===== src/rtl/spi_duty_receiver_pkg.sv =====
// Shared constants and types for the SPI duty-command receiver.
package spi_duty_receiver_pkg;

  localparam int unsigned DUTY_W     = 4;
  localparam int unsigned MAX_DUTY   = 10;
  localparam int unsigned FRAME_BITS = 8;
  localparam int unsigned CNT_W      = 4;
  localparam logic [3:0]  CMD_SET    = 4'hA;
  localparam logic [3:0]  CMD_READ   = 4'h5;

  typedef enum logic [1:0] {
    IDLE,
    SHIFT,
    CHECK
  } state_t;

endpackage


===== src/rtl/spi_duty_receiver_if.sv =====
// SPI pin bundle between an external MCU (master) and the duty receiver (slave).
interface spi_duty_receiver_if;

  logic SCK;
  logic MOSI;
  logic CS_N;
  logic MISO;

  modport master (output SCK, output MOSI, output CS_N, input MISO);
  modport slave  (input SCK, input MOSI, input CS_N, output MISO);

endinterface


===== src/rtl/spi_duty_receiver_sync_edge.sv =====
// Multi-flop synchronizer for one asynchronous pin, with registered
// rise/fall pulses aligned to the delayed level output.
module spi_sync_edge #(
  parameter int unsigned SYNC_STAGES = 2,
  parameter logic        RESET_VAL   = 1'b0
) (
  input  logic clk,
  input  logic rst_n,
  input  logic din,
  output logic level,
  output logic rise,
  output logic fall
);

  logic [SYNC_STAGES-1:0] sync_q;
  logic                   dly_q;

  // Synchronizer chain, delay flop and edge pulses.
  always_ff @(posedge clk or negedge rst_n) begin
    if (!rst_n) begin
      sync_q <= {SYNC_STAGES{RESET_VAL}};
      dly_q  <= RESET_VAL;
      rise   <= 1'b0;
      fall   <= 1'b0;
    end else begin
      sync_q[0] <= din;
      for (int unsigned i = 1; i < SYNC_STAGES; i++) begin
        sync_q[i] <= sync_q[i-1];
      end
      dly_q <= sync_q[SYNC_STAGES-1];
      rise  <= sync_q[SYNC_STAGES-1] & ~dly_q;
      fall  <= ~sync_q[SYNC_STAGES-1] & dly_q;
    end
  end

  assign level = dly_q;

endmodule


===== src/rtl/spi_duty_receiver.sv =====
// SPI mode-0 slave that receives 8-bit duty commands, validates them and
// holds the accepted duty for the PWM stage. Everything runs on SLK.
module spi_duty_receiver #(
  parameter int unsigned DUTY_W      = spi_duty_receiver_pkg::DUTY_W,
  parameter int unsigned MAX_DUTY    = spi_duty_receiver_pkg::MAX_DUTY,
  parameter int unsigned RESET_DUTY  = 0,
  parameter int unsigned SYNC_STAGES = 2,
  parameter logic [3:0]  CMD_SET     = spi_duty_receiver_pkg::CMD_SET,
  parameter logic [3:0]  CMD_READ    = spi_duty_receiver_pkg::CMD_READ
) (
  input  logic                    SLK,
  input  logic                    RST_N,
  spi_duty_receiver_if.slave      spi,
  output logic [DUTY_W-1:0]       duty,
  output logic                    duty_upd,
  output logic                    frame_err
);

  import spi_duty_receiver_pkg::*;

  localparam logic [DUTY_W-1:0] MAX_V     = DUTY_W'(MAX_DUTY);
  localparam logic [DUTY_W-1:0] RST_V     = DUTY_W'(RESET_DUTY);
  localparam logic [CNT_W-1:0]  FRAME_CNT = CNT_W'(FRAME_BITS);
  localparam logic [CNT_W-1:0]  CNT_SAT   = CNT_W'(FRAME_BITS + 1);

  logic sck_level_unused, sck_rise, sck_fall;
  logic mosi_level, mosi_rise_unused, mosi_fall_unused;
  logic cs_level, cs_rise, cs_fall;

  spi_sync_edge #(.SYNC_STAGES(SYNC_STAGES), .RESET_VAL(1'b0)) u_sync_sck (
    .clk(SLK), .rst_n(RST_N), .din(spi.SCK),
    .level(sck_level_unused), .rise(sck_rise), .fall(sck_fall)
  );

  spi_sync_edge #(.SYNC_STAGES(SYNC_STAGES), .RESET_VAL(1'b0)) u_sync_mosi (
    .clk(SLK), .rst_n(RST_N), .din(spi.MOSI),
    .level(mosi_level), .rise(mosi_rise_unused), .fall(mosi_fall_unused)
  );

  spi_sync_edge #(.SYNC_STAGES(SYNC_STAGES), .RESET_VAL(1'b1)) u_sync_cs (
    .clk(SLK), .rst_n(RST_N), .din(spi.CS_N),
    .level(cs_level), .rise(cs_rise), .fall(cs_fall)
  );

  state_t state_q, state_d;
  logic   pend_q, pend_d;

  logic [CNT_W-1:0]      bit_cnt_q;
  logic [FRAME_BITS-1:0] rx_q, tx_q, tx_load;
  logic                  miso_q;

  logic load_frame, sample_bit, shift_tx, eval;
  logic [3:0]        cmd;
  logic [DUTY_W-1:0] val;
  logic              set_ok, reject;

  assign tx_load = FRAME_BITS'(duty);
  assign cmd     = rx_q[FRAME_BITS-1 -: 4];
  assign val     = rx_q[DUTY_W-1:0];

  // FSM state and pending-start register.
  always_ff @(posedge SLK or negedge RST_N) begin
    if (!RST_N) begin
      state_q <= IDLE;
      pend_q  <= 1'b0;
    end else begin
      state_q <= state_d;
      pend_q  <= pend_d;
    end
  end

  // Next state and datapath strobes; a CS_N rise beats any same-cycle SCK edge.
  always_comb begin
    state_d    = state_q;
    pend_d     = 1'b0;
    load_frame = 1'b0;
    sample_bit = 1'b0;
    shift_tx   = 1'b0;
    eval       = 1'b0;
    case (state_q)
      IDLE: begin
        // A CS_N fall seen during CHECK is replayed here if CS_N is still low.
        if (cs_fall || (pend_q && !cs_level)) begin
          state_d    = SHIFT;
          load_frame = 1'b1;
        end
      end
      SHIFT: begin
        if (cs_rise) begin
          state_d = CHECK;
        end else begin
          sample_bit = sck_rise;
          shift_tx   = sck_fall;
        end
      end
      CHECK: begin
        state_d = IDLE;
        eval    = 1'b1;
        pend_d  = cs_fall;
      end
      default: state_d = IDLE;
    endcase
  end

  // Frame evaluation in CHECK.
  always_comb begin
    set_ok = 1'b0;
    reject = 1'b0;
    if (eval) begin
      if (bit_cnt_q != FRAME_CNT) begin
        reject = 1'b1;
      end else if (cmd == CMD_SET) begin
        if (val <= MAX_V) set_ok = 1'b1;
        else              reject = 1'b1;
      end else if (cmd != CMD_READ) begin
        reject = 1'b1;
      end
    end
  end

  // Shift registers, bit counter, MISO and the held duty value.
  always_ff @(posedge SLK or negedge RST_N) begin
    if (!RST_N) begin
      bit_cnt_q <= '0;
      rx_q      <= '0;
      tx_q      <= '0;
      miso_q    <= 1'b0;
      duty      <= RST_V;
      duty_upd  <= 1'b0;
      frame_err <= 1'b0;
    end else begin
      duty_upd  <= set_ok;
      frame_err <= reject;
      if (set_ok) duty <= val;

      if (load_frame) begin
        bit_cnt_q <= '0;
        rx_q      <= '0;
        tx_q      <= tx_load;
      end
      if (sample_bit) begin
        rx_q <= {rx_q[FRAME_BITS-2:0], mosi_level};
        if (bit_cnt_q != CNT_SAT) bit_cnt_q <= bit_cnt_q + CNT_W'(1);
      end
      if (shift_tx) tx_q <= {tx_q[FRAME_BITS-2:0], 1'b0};

      if (state_d != SHIFT)   miso_q <= 1'b0;
      else if (load_frame)    miso_q <= tx_load[FRAME_BITS-1];
      else if (shift_tx)      miso_q <= tx_q[FRAME_BITS-2];
    end
  end

  assign spi.MISO = miso_q;

endmodule


===== src/flat_wrapper.sv =====
// flat-port wrapper written by rule: the top's interface ports become plain ports
module spi_duty_receiver_flat import spi_duty_receiver_pkg::*;
#(
  parameter int unsigned DUTY_W      = spi_duty_receiver_pkg::DUTY_W,
  parameter int unsigned MAX_DUTY    = spi_duty_receiver_pkg::MAX_DUTY,
  parameter int unsigned RESET_DUTY  = 0,
  parameter int unsigned SYNC_STAGES = 2,
  parameter logic [3:0]  CMD_SET     = spi_duty_receiver_pkg::CMD_SET,
  parameter logic [3:0]  CMD_READ    = spi_duty_receiver_pkg::CMD_READ
)
  (SLK, RST_N, duty, duty_upd, frame_err, spi_SCK, spi_MOSI, spi_CS_N, spi_MISO);
  spi_duty_receiver_if spi_i ();
  input  logic SLK;
  input  logic RST_N;
  output logic [DUTY_W-1:0] duty;
  output logic duty_upd;
  output logic frame_err;
  input wire logic [$bits(spi_i.SCK)-1:0] spi_SCK;
  input wire logic [$bits(spi_i.MOSI)-1:0] spi_MOSI;
  input wire logic [$bits(spi_i.CS_N)-1:0] spi_CS_N;
  output wire logic [$bits(spi_i.MISO)-1:0] spi_MISO;
  assign spi_i.SCK = spi_SCK;
  assign spi_i.MOSI = spi_MOSI;
  assign spi_i.CS_N = spi_CS_N;
  assign spi_MISO = spi_i.MISO;
  spi_duty_receiver #(.DUTY_W(DUTY_W), .MAX_DUTY(MAX_DUTY), .RESET_DUTY(RESET_DUTY), .SYNC_STAGES(SYNC_STAGES), .CMD_SET(CMD_SET), .CMD_READ(CMD_READ)) u_core (.SLK(SLK), .RST_N(RST_N), .spi(spi_i), .duty(duty), .duty_upd(duty_upd), .frame_err(frame_err));
endmodule

===== config.mk =====
export PLATFORM = asap7
export DESIGN_NAME = spi_duty_receiver_flat
export DESIGN_NICKNAME = d
export VERILOG_FILES = /design/src/rtl/spi_duty_receiver_pkg.sv /design/src/rtl/spi_duty_receiver_if.sv /design/src/rtl/spi_duty_receiver_sync_edge.sv /design/src/rtl/spi_duty_receiver.sv /design/src/flat_wrapper.sv
export SDC_FILE = /design/constraint.sdc
export NUM_CORES = 1
export LEC_CHECK = 0
export ABC_AREA = 0
export BUFFER_PORTS_ARGS = -buffer_cell BUFx3_ASAP7_75t_R
export CAP_MARGIN = 10
export CORE_MARGIN = 0.75
export CORE_UTILIZATION = 40
export CORNER = TC
export CTS_CLUSTER_SIZE = 25
export DETAILED_ROUTE_END_ITERATION = 6
export GPL_TIMING_DRIVEN = 0
export HOLD_SLACK_MARGIN = 5.0
export SETUP_SLACK_MARGIN = 20.0
export SKIP_CTS_REPAIR_TIMING = 1
export SYNTH_ARGS = -nofsm -noshare
export SYNTH_HDL_FRONTEND = slang
export SYNTH_SLANG_ARGS = --single-unit

===== constraint.sdc =====
# times in ps, capacitances in fF
create_clock -name SLK -period 430 [get_ports SLK]
set_clock_uncertainty 10 [all_clocks]
set_input_delay 21.5 -clock SLK [delete_from_list [all_inputs] [get_ports SLK]]
set_output_delay 21.5 -clock SLK [all_outputs]
set_load 5 [all_outputs]

==> results of run 1 <==
## critical path, delay by kind of cell (launching register included)
| family | cells | cell delay (ps) |
|---|---|---|
| and+or+nand+nor | 1 | 51 |
| AOI/OAI and AO/OA | 1 | 30 |
| DFF | 1 | 82 |
| buffers and inverters | 2 | 67 |
## flip-flops by register name (all words and copies together), names as in the netlist
signal,cells
u_core.bit_cnt_q,4
u_core.duty,4
u_core.duty_upd,1
u_core.frame_err,1
u_core.pend_q,1
u_core.rx_q,8
u_core.spi.MISO,1
u_core.state_q,2
u_core.tx_q,7
u_core.u_sync_cs.fall,1
u_core.u_sync_cs.level,1
u_core.u_sync_cs.rise,1
u_core.u_sync_cs.sync_q,2
u_core.u_sync_mosi.level,1
u_core.u_sync_mosi.sync_q,2
u_core.u_sync_sck.fall,1
u_core.u_sync_sck.level,1
u_core.u_sync_sck.rise,1
u_core.u_sync_sck.sync_q,2
## final timing paths
path | slack, ps | start | endpoint | cells after the start
setup reg to reg | 170 | u_core.state_q[0] | u_core.rx_q[7] | 4
min in group SLK | 17 | spi_MOSI | u_core.u_sync_mosi.sync_q[0] | 5
hold / removal | 7 | RST_N | u_core.u_sync_cs.level | 5
max in group asynchronous | 328 | RST_N | u_core.spi.MISO | 5
hold reg to reg | 35 | u_core.u_sync_mosi.sync_q[0] | u_core.u_sync_mosi.sync_q[1] | 1
setup / recovery | 170 | u_core.state_q[0] | u_core.rx_q[7] | 4
## per-layer routing
layer / up-vias / track usage
M7: - / 0
M6: 0 / 0
M5: 0 / 0.0220
M4: 14 / 0.0238
M3: 70 / 0.121
M2: 940 / 0.127
M1: 614 / -
## power breakdown
part           internal (mW)  leakage [nW]  switching (mW)
clock                 0.0153         0.512          0.0365
sequential            0.0979          6.60          0.0144
combinational         0.0300          14.4          0.0327
## final cells by class
class	count	area [µm²]	area share
sequential	42	15.9	0.491
multi-input combinational	80	8.46	0.261
timing repair buffer	28	2.20	0.0678
tie	42	1.84	0.0566
tap	58	1.69	0.0521
inverter	24	1.08	0.0332
buffer	6	0.744	0.0229
clock buffer	6	0.437	0.0135
clock inverter	1	0.0875	0.00270
## kinds of logic (layout without fill, tap and decap cells)
kind of cell / count (synthesis) / in the layout / share of synthesized area
buffers and inverters: 30 / 65 / 0.0694
other: 1 / 42 / 0.00167
and+or+nand+nor: 35 / 35 / 0.127
DFF: 42 / 42 / 0.607
AOI/OAI and AO/OA: 45 / 45 / 0.196
## through the flow
stage	total power, mW	cell area (µm²)	utilization	std cells
after floorplan	0.165	28.0	-	194
after global placement	0.174	30.7	0.487	263
after detailed placement	0.175	30.7	0.487	263
after CTS	0.225	31.2	0.495	270
after global routing	0.236	32.5	0.515	287
final	0.227	32.5	0.515	287
## synthesized netlist by cell type (all sizes together), types with 2 or more instances
master,instances,share of area
NAND2,10,0.036
OAI22,4,0.022
OA21,16,0.062
AND3,2,0.0067
DFFASRHQN,42,0.61
AND2,4,0.013
AOI21,7,0.031
AO22,2,0.010
AO21,5,0.018
OR4,2,0.0078
OA211,3,0.013
OAI21,5,0.022
BUF,6,0.028
NOR2,7,0.023
INV,24,0.041
AND4,2,0.0083
OA22,3,0.017
OR3,4,0.013
==> results.md, run 1 <==
* Outcome: completed
* Slew Viols, Final at 0
* Worst Tran Pin Value at 165 ps
* Startpoint Class: register
* Tightest Hold Check Type: in2async
* Die span in x at 9.60 µm
* DR WL/cell at 1.41 µm
* Core area at 63.0 µm²
* DP HPWL at 273 µm
* CTS tree: done
* Setup crit end kind: register
* Root Driver: BUFx2
* FFs w/ async S/R, synth at 1.00
* Tot GR Track Use at 0.0597
* Overall routed net length at 404 µm
* Syn Area/Cell at 0.172 µm²
* Via density at 5.71
* Antenna Cells at 0
* Area Growth Syn to Fin at 23.7%
* Initial core utilization at 0.417
* Iteration-0 DRC Markers at 30
* Max IR drop VDD at 1.43 mV
* Worst slew margin at 0.484
* Largest net degree at the start of global routing at 43
* Post-synth top flop: DFFASRHQNx1
* Final ANT Viol Nets at 0
* Final TNS setup at 0 ps
* Global-route wire length before repair at 682 µm
* DR top layer: M5
* RSZ-0062 raised after global routing: false
* Critical path's slowest cell: DFFASRHQNx1
* Syn Std Cell Area at 26.2 µm²
* CP peak stage delay at 82 ps
* Tmin final at 260 ps
* Mapped Cells at 153
* Final setup viols at 0
* CP Cell Sequence: INVx1 > AND4x2 > BUFx3 > AO22x1
* Seq/Total Area, Yosys at 0.607
* Worst-path clk slew at 39 ps
* Die ar. at 92.2 µm²
* GP Congestion at 0.539
* Filler Cells Inserted at 326
* Critical-path maximum fanout at 10
* CP Data Required Time at 456 ps
* Final hold slack at 7.23 ps
* Nets at 234
* DRC at 0
* Final Worst Setup Slack at 170 ps
* CTS H-tree lvls at 2
* Arrival @ worst endpoint at 286 ps
* Cell Rows at 29
* Bufs on Longest Clock Path at 2
* DRT M2 WL at 151 µm
* Cts bufs inserted at 5
* Max_cap viols at 0
* Via Count at 1638
* FF+latch count, synth at 42
* Iteration count of the initial detailed-routing pass at 2
* WS Path Type: reg2reg
* Final Hold Vio Count at 0
* Leakage at 21.5 nW
* Ratio of final minimum period to clock period at 0.604
* WL M3 at 213 µm
* Port buffer count at 11
* Detail Route M4 WL at 26 µm
* Vias in the first global route at 1555
* Share of cells above drive strength 1 at 0.319
* Power density over the cells at 6990 nW/µm²
* Worst-Skew Late Latency at 55 ps
* Place WS at 176 ps
* Die extent in y at 9.60 µm
* Fmax at 3850 MHz
* Sink Count at 42
* Yosys warns at 1
* Gr ovfl total at 0
* Most frequent cells in the layout: DFFASRHQNx1 (42), TIEHIx1 (42), BUFx2 (24)
* # IOs at 12
* Synth cell types at 29
Power figures use the tool's default switching activity.
==> inputs of run 2 (changes only) <==
==> constraint.sdc (replaced) <==
# times in ps, capacitances in fF
create_clock -name SLK -period 270 [get_ports SLK]
set_clock_uncertainty 10 [all_clocks]
set_input_delay 13.5 -clock SLK [delete_from_list [all_inputs] [get_ports SLK]]
set_output_delay 13.5 -clock SLK [all_outputs]
set_load 5 [all_outputs]
==> run 2 against run 1 <==
Via count grew 5.7%. Critical path depth grew 2. Highest routed layer unchanged. First-iteration DRC count grew 30%. Die area is the same. Critical path type unchanged. Total power grew 71%. Clock power grew 58%. Non-clock buffer count grew 19. Fmax grew 4.2%. Combinational power grew 110%. Sequential power grew 54%. Cell count grew 6.6%. Worst setup slack lost 150 ps.
==> results.md, run 2 (same netlist as run 1, synthesis figures left out) <==
* Outcome: completed (unchanged)
* Arrival @ worst endpoint at 283 ps (was 286 ps)
* Die extent in y at 9.60 µm (unchanged)
* Final Worst Setup Slack at 20.8 ps (was 170 ps)
* Reg2reg end: u_core.bit_cnt_q[2] (was u_core.rx_q[7])
* Top reg by flops: u_core.rx_q (unchanged)
* DP Area at 30.7 µm² (unchanged)
* Max_cap viols at 0 (unchanged)
* Sw frac at 0.359 (was 0.368)
* Final setup viols at 0 (unchanged)
* GR Layer Usage M2 at 0.127 (unchanged)
* RSZ-0062 raised after global routing: true (was false)
* Iteration-0 DRC Markers at 39 (was 30)
* Cts bufs inserted at 5 (unchanged)
* Largest net degree at the start of global routing at 43 (unchanged)
* Max reg flops at 8 (unchanged)
* Reg2Reg Depth at 6 (was 4)
* Final instance area at 34.4 µm² (was 32.5 µm²)
* Power density over the cells at 11300 nW/µm² (was 6990 nW/µm²)
* Power share of the clock group at 0.211 (was 0.228)
* GP Congestion at 0.539 (unchanged)
* DRT M2 WL at 156 µm (was 151 µm)
* Detail Route M4 WL at 28 µm (was 26 µm)
* Via density at 5.66 (was 5.71)
* DP HPWL at 273 µm (unchanged)
* Nets at 253 (was 234)
* Global-route wire length before repair at 682 µm (unchanged)
* WS Path Type: reg2reg (unchanged)
* Iteration count of the initial detailed-routing pass at 2 (unchanged)
* Initial core utilization at 0.417 (unchanged)
* Final Hold Vio Count at 0 (unchanged)
* Tightest Hold Check Type: in2async (unchanged)
* DRC at 0 (unchanged)
* Via Count at 1732 (was 1638)
* Bufs on Longest Clock Path at 2 (unchanged)
* Core area at 63.0 µm² (unchanged)
* Slew Viols, Final at 0 (unchanged)
* Final hold slack at 8.73 ps (was 7.23 ps)
* Tmin final at 249 ps (was 260 ps)
* Antenna Cells at 0 (unchanged)
* Tot Pwr at 0.387 mW (was 0.227 mW)
* Cell Rows at 29 (unchanged)
* R2r setup slk at 21 ps (was 170 ps)
* Worst-path clk slew at 39 ps (about the same)
* Leakage at 24.9 nW (was 21.5 nW)
* Overall routed net length at 425 µm (was 404 µm)
* Critical-path maximum fanout at 5 (was 10)
* Comb pwr share at 0.342 (was 0.276)
* Largest regs: u_core.rx_q (8), u_core.tx_q (7) (unchanged)
* Fmax at 4010 MHz (was 3850 MHz)
* Port buffer count at 11 (unchanged)
* Place WS at 15.7 ps (was 176 ps)
* Most frequent cells in the layout: DFFASRHQNx1 (42), TIEHIx1 (42), BUFx3 (30) (was DFFASRHQNx1 (42), TIEHIx1 (42), BUFx2 (24))
* Final TNS setup at 0 ps (unchanged)
* Sink Count at 42 (unchanged)
* Worst slew margin at 0.412 (was 0.484)
* CP startpoint: u_core.state_q[1] (was u_core.state_q[0])
* Die ar. at 92.2 µm² (unchanged)
* NetSw at 0.139 mW (was 0.0836 mW)
* Area Growth Syn to Fin at 31.0% (was 23.7%)
* Worst r2r src: u_core.state_q[1] (was u_core.state_q[0])
* Share of cells above drive strength 1 at 0.391 (was 0.319)
* GR Util M4 at 0.0238 (unchanged)
* Global-route M3 utilization at 0.121 (unchanged)
* # IOs at 12 (unchanged)
* Max IR drop VDD at 2.70 mV (was 1.43 mV)
* WL M3 at 228 µm (was 213 µm)
* Setup crit end kind: register (unchanged)
* Worst-Skew Late Latency at 55 ps (about the same)
* Ratio of final minimum period to clock period at 0.923 (was 0.604)
* Final ANT Viol Nets at 0 (unchanged)
* Gr busiest metal: M2 (unchanged)
* Reg power frac at 0.447 (was 0.495)
* Vias in the first global route at 1555 (unchanged)
* Die span in x at 9.60 µm (unchanged)
* Gr ovfl total at 0 (unchanged)
* Internal power at 0.248 mW (was 0.143 mW)
* DR WL/cell at 1.39 µm (was 1.41 µm)
* CP Data Required Time at 304 ps (was 456 ps)
* CTS H-tree lvls at 2 (unchanged)
* Root Driver: BUFx2 (unchanged)
* Worst Tran Pin Value at 188 ps (was 165 ps)
* Tot GR Track Use at 0.0597 (unchanged)
* CTS tree: done (unchanged)
* Startpoint Class: register (unchanged)
==> run 2: changes by cell type in the layout (fill, tap and decap cells not counted) <==
cell    before  now
AND5x1       1    0
AND3x1       2    1
BUFx3       12   30
AND5x2       0    1
OR3x2        0    1
AND3x2       0    1
INVx2        0    2
INVx1       23   21
OR3x1        4    3
BUFx4f       0    1
==> run 2: worst max-delay path: stages (launching register included) <==
cell and delay (ps):
DFFASRHQNx1 77, INVx3 16, OR4x1 45, BUFx3 26
OR3x1 31, NAND2x1 11, OA21x2 22
==> run 2: per-layer routing <==
metal	vias up	part of all wire
M4	14	0.066
M5	0	0.028
M2	992	0.37
M1	652	-
M6	0	0
M3	74	0.54
M7	-	0
==> run 2: worst max path at each step <==
stage / to / slack, ps / cells past startpoint
detailed placement: u_core.bit_cnt_q[1] / 16 / 5
floorplan: u_core.bit_cnt_q[1] / 24 / 5
finish: u_core.bit_cnt_q[2] / 21 / 6
global route: u_core.bit_cnt_q[2] / 17 / 6
global placement: u_core.duty[2] / 16 / 6
CTS: u_core.duty[3] / 10 / 6
==> run 2: power groups by stage <==
stage	clock, mW	combinational, mW	sequential, mW
global route	0.0890	0.140	0.174
CTS	0.0839	0.0954	0.179
floorplan	0	0.0831	0.180
finish	0.0818	0.132	0.173
global placement	0	0.0938	0.183
detailed placement	0	0.0951	0.184
==> run 2: per-stage QoR <==
stage / std cells / util
floorplan: 194 / -
global placement: 263 / 0.487
detailed placement: 263 / 0.487
CTS: 270 / 0.495
global route: 306 / 0.546
finish: 306 / 0.546
==> run 2: layout make-up <==
type,instances,area (µm²)
repair buffers,47,3.86
fillers,330,28.6
clock buffers,6,0.437
well taps,58,1.69
clock inverters,1,0.0875
multi-input cells,80,8.66
plain buffers,6,0.773
inverters,24,1.11
flip-flops and latches,42,15.9
tie cells,42,1.84
==> inputs of run 3 (changes only) <==
--- a/config.mk
+++ b/config.mk
@@ -9,12 +9,13 @@
 export BUFFER_PORTS_ARGS = -buffer_cell BUFx3_ASAP7_75t_R
 export CAP_MARGIN = 10
 export CORE_MARGIN = 0.75
-export CORE_UTILIZATION = 40
+export CORE_UTILIZATION = 55
 export CORNER = TC
 export CTS_CLUSTER_SIZE = 25
 export DETAILED_ROUTE_END_ITERATION = 6
 export GPL_TIMING_DRIVEN = 0
 export HOLD_SLACK_MARGIN = 5.0
+export PLACE_DENSITY = 0.75
 export SETUP_SLACK_MARGIN = 20.0
 export SKIP_CTS_REPAIR_TIMING = 1
 export SYNTH_ARGS = -nofsm -noshare
==> run 3 against run 2 <==
Die area fell by 23%. Hold slack worse by 1.7 ps. Design area shrank 0.47%. Fmax fell by 1.5%. Cell count fell by 3.3%. Clock-buffer cell count is 1 higher. Combinational power about the same. Sequential cell count did not move. Critical path type unchanged.
==> results.md, run 3 (same netlist as run 1, synthesis figures left out) <==
* Final TNS setup at 0 ps (unchanged)
* Reg power frac at 0.425 (was 0.447)
* Final Worst Setup Slack at 16.9 ps (was 20.8 ps)
* Max reg flops at 8 (unchanged)
* Final ANT Viol Nets at 0 (unchanged)
* Cell Rows at 25 (was 29)
* Global-route wire length before repair at 692 µm (was 682 µm)
* Largest net degree at the start of global routing at 43 (unchanged)
* Tot Pwr at 0.416 mW (was 0.387 mW)
* Final core occ at 0.739 (was 0.546)
* Iteration-0 DRC Markers at 35 (was 39)
* Final Hold Vio Count at 0 (unchanged)
* Largest regs: u_core.rx_q (8), u_core.tx_q (7) (unchanged)
* Initial core utilization at 0.567 (was 0.417)
* Final instance area at 34.2 µm² (was 34.4 µm²)
* Gr ovfl total at 0 (unchanged)
* Iteration count of the initial detailed-routing pass at 2 (unchanged)
* Top reg by flops: u_core.rx_q (unchanged)
* Arrival @ worst endpoint at 282 ps (was 283 ps)
* Internal power at 0.273 mW (was 0.248 mW)
* # IOs at 12 (unchanged)
* Port buffer count at 11 (unchanged)
* Via density at 5.80 (was 5.66)
* Antenna Cells at 0 (unchanged)
* Core area at 46.3 µm² (was 63.0 µm²)
* NetSw at 0.143 mW (was 0.139 mW)
* GP Congestion at 0.508 (was 0.539)
* Ratio of final minimum period to clock period at 0.937 (was 0.923)
* Tmin final at 253 ps (was 249 ps)
* DP Area at 30.5 µm² (was 30.7 µm²)
* Slew Viols, Final at 0 (unchanged)
* Nets at 250 (was 253)
* Max IR drop VDD at 3.71 mV (was 2.70 mV)
* Filler Cells Inserted at 238 (was 330)
* Comb pwr share at 0.310 (was 0.342)
* DP HPWL at 280 µm (was 273 µm)
* Bufs on Longest Clock Path at 2 (unchanged)
* Place WS at 15.3 ps (was 15.7 ps)
* CP Data Required Time at 299 ps (was 304 ps)
* Die extent in y at 8.41 µm (was 9.60 µm)
* Worst slew margin at 0.413 (was 0.412)
* Critical-path maximum fanout at 5 (unchanged)
* Sw frac at 0.344 (was 0.359)
* Overall routed net length at 441 µm (was 425 µm)
* Most frequent cells in the layout: DFFASRHQNx1 (42), TIEHIx1 (42), BUFx3 (26) (was DFFASRHQNx1 (42), TIEHIx1 (42), BUFx3 (30))
* Cts bufs inserted at 5 (unchanged)
* Fmax at 3950 MHz (was 4010 MHz)
* Tightest Hold Check Type: in2async (unchanged)
* Die span in x at 8.41 µm (was 9.60 µm)
* CTS tree: done (unchanged)
* Worst Tran Pin Value at 188 ps (about the same)
* Die ar. at 70.7 µm² (was 92.2 µm²)
* Setup crit end kind: register (unchanged)
* Leakage at 24.8 nW (was 24.9 nW)
* RSZ-0062 raised after global routing: true (unchanged)
* Outcome: completed (unchanged)
* Vias in the first global route at 1522 (was 1555)
* DRC at 0 (unchanged)
* WS Path Type: reg2reg (unchanged)
* Worst-Skew Late Latency at 55 ps (about the same)
* Power density over the cells at 12200 nW/µm² (was 11300 nW/µm²)
* Via Count at 1718 (was 1732)
* Area Growth Syn to Fin at 30.4% (was 31.0%)
* Sink Count at 42 (unchanged)
* Tot GR Track Use at 0.0815 (was 0.0597)
* Final setup viols at 0 (unchanged)
* CTS H-tree lvls at 2 (unchanged)
* DR WL/cell at 1.49 µm (was 1.39 µm)
* Power share of the clock group at 0.265 (was 0.211)
* Root Driver: BUFx2 (unchanged)
* Max_cap viols at 0 (unchanged)
* Share of cells above drive strength 1 at 0.382 (was 0.391)
* Worst-path clk slew at 37 ps (was 39 ps)
* Startpoint Class: register (unchanged)
==> run 3: cell types whose count changed in the layout (fill, tap and decap cells not counted) <==
cell | previous run | this run
AND3x2 | 1 | 0
BUFx10 | 0 | 2
AND3x1 | 1 | 2
INVx3 | 1 | 2
BUFx3 | 30 | 26
INVx2 | 2 | 1
INVx1 | 21 | 22
NAND2x1 | 9 | 8
INVx4 | 1 | 0
NAND2x2 | 1 | 2
==> run 3: worst max-delay path: stages (launching register included) <==
cell and delay, ps:
DFFASRHQNx1 78, OA21x2 31, OA211x2 34, AND5x2 29
BUFx6f 22, NAND2x1 11, OA21x2 23
==> run 3: layer usage <==
metal / GRT usage / routed length, µm / up-vias
M3: 0.168 / 242 / 92
M2: 0.174 / 149 / 965
M4: 0.0265 / 35 / 14
M5: 0.0316 / 13 / 0
M1: - / - / 647
M6: 0 / 0 / 0
M7: 0 / 0 / -
==> run 3: power by group through the flow <==
stage / Combinational, mW / Clock (mW) / Sequential, mW
2_1_floorplan: 0.0831 / 0 / 0.180
6_report: 0.129 / 0.110 / 0.177
4_1_cts: 0.0967 / 0.112 / 0.179
3_3_place_gp: 0.0937 / 0 / 0.183
3_5_place_dp: 0.0959 / 0 / 0.184
5_1_grt: 0.136 / 0.117 / 0.178
==> run 3: cell type report <==
type | instances | area, µm² | share of cell area
flip-flops and latches | 42 | 15.9 | 0.465
multi-input cells | 80 | 8.70 | 0.254
plain buffers | 6 | 0.773 | 0.0226
clock inverters | 1 | 0.0729 | 0.00213
tie cells | 42 | 1.84 | 0.0537
inverters | 24 | 1.09 | 0.0320
clock buffers | 7 | 0.773 | 0.0226
repair buffers | 44 | 3.59 | 0.105
well taps | 50 | 1.46 | 0.0426
==> run 3: per-stage QoR <==
| stage | instances | hold slack (ps) |
|---|---|---|
| 6_report | 296 | 6.99 |
| 3_5_place_dp | 255 | 7.58 |
| 2_1_floorplan | 194 | -23.2 |
| 5_1_grt | 296 | 12.2 |
| 3_3_place_gp | 255 | 7.50 |
| 4_1_cts | 263 | -62.2 |
==> run 3: worst paths after layout <==
check	startpoint	end	slack, ps	depth (start not counted)
min	RST_N	u_core.frame_err	7	3
min in group SLK	spi_SCK	u_core.u_sync_sck.sync_q[0]	26	6
max reg2reg	u_core.rx_q[1]	u_core.duty[3]	17	6
max	u_core.rx_q[1]	u_core.duty[3]	17	6
min reg2reg	u_core.u_sync_mosi.sync_q[0]	u_core.u_sync_mosi.sync_q[1]	36	1
max in group asynchronous	RST_N	u_core.u_sync_cs.sync_q[0]	162	3
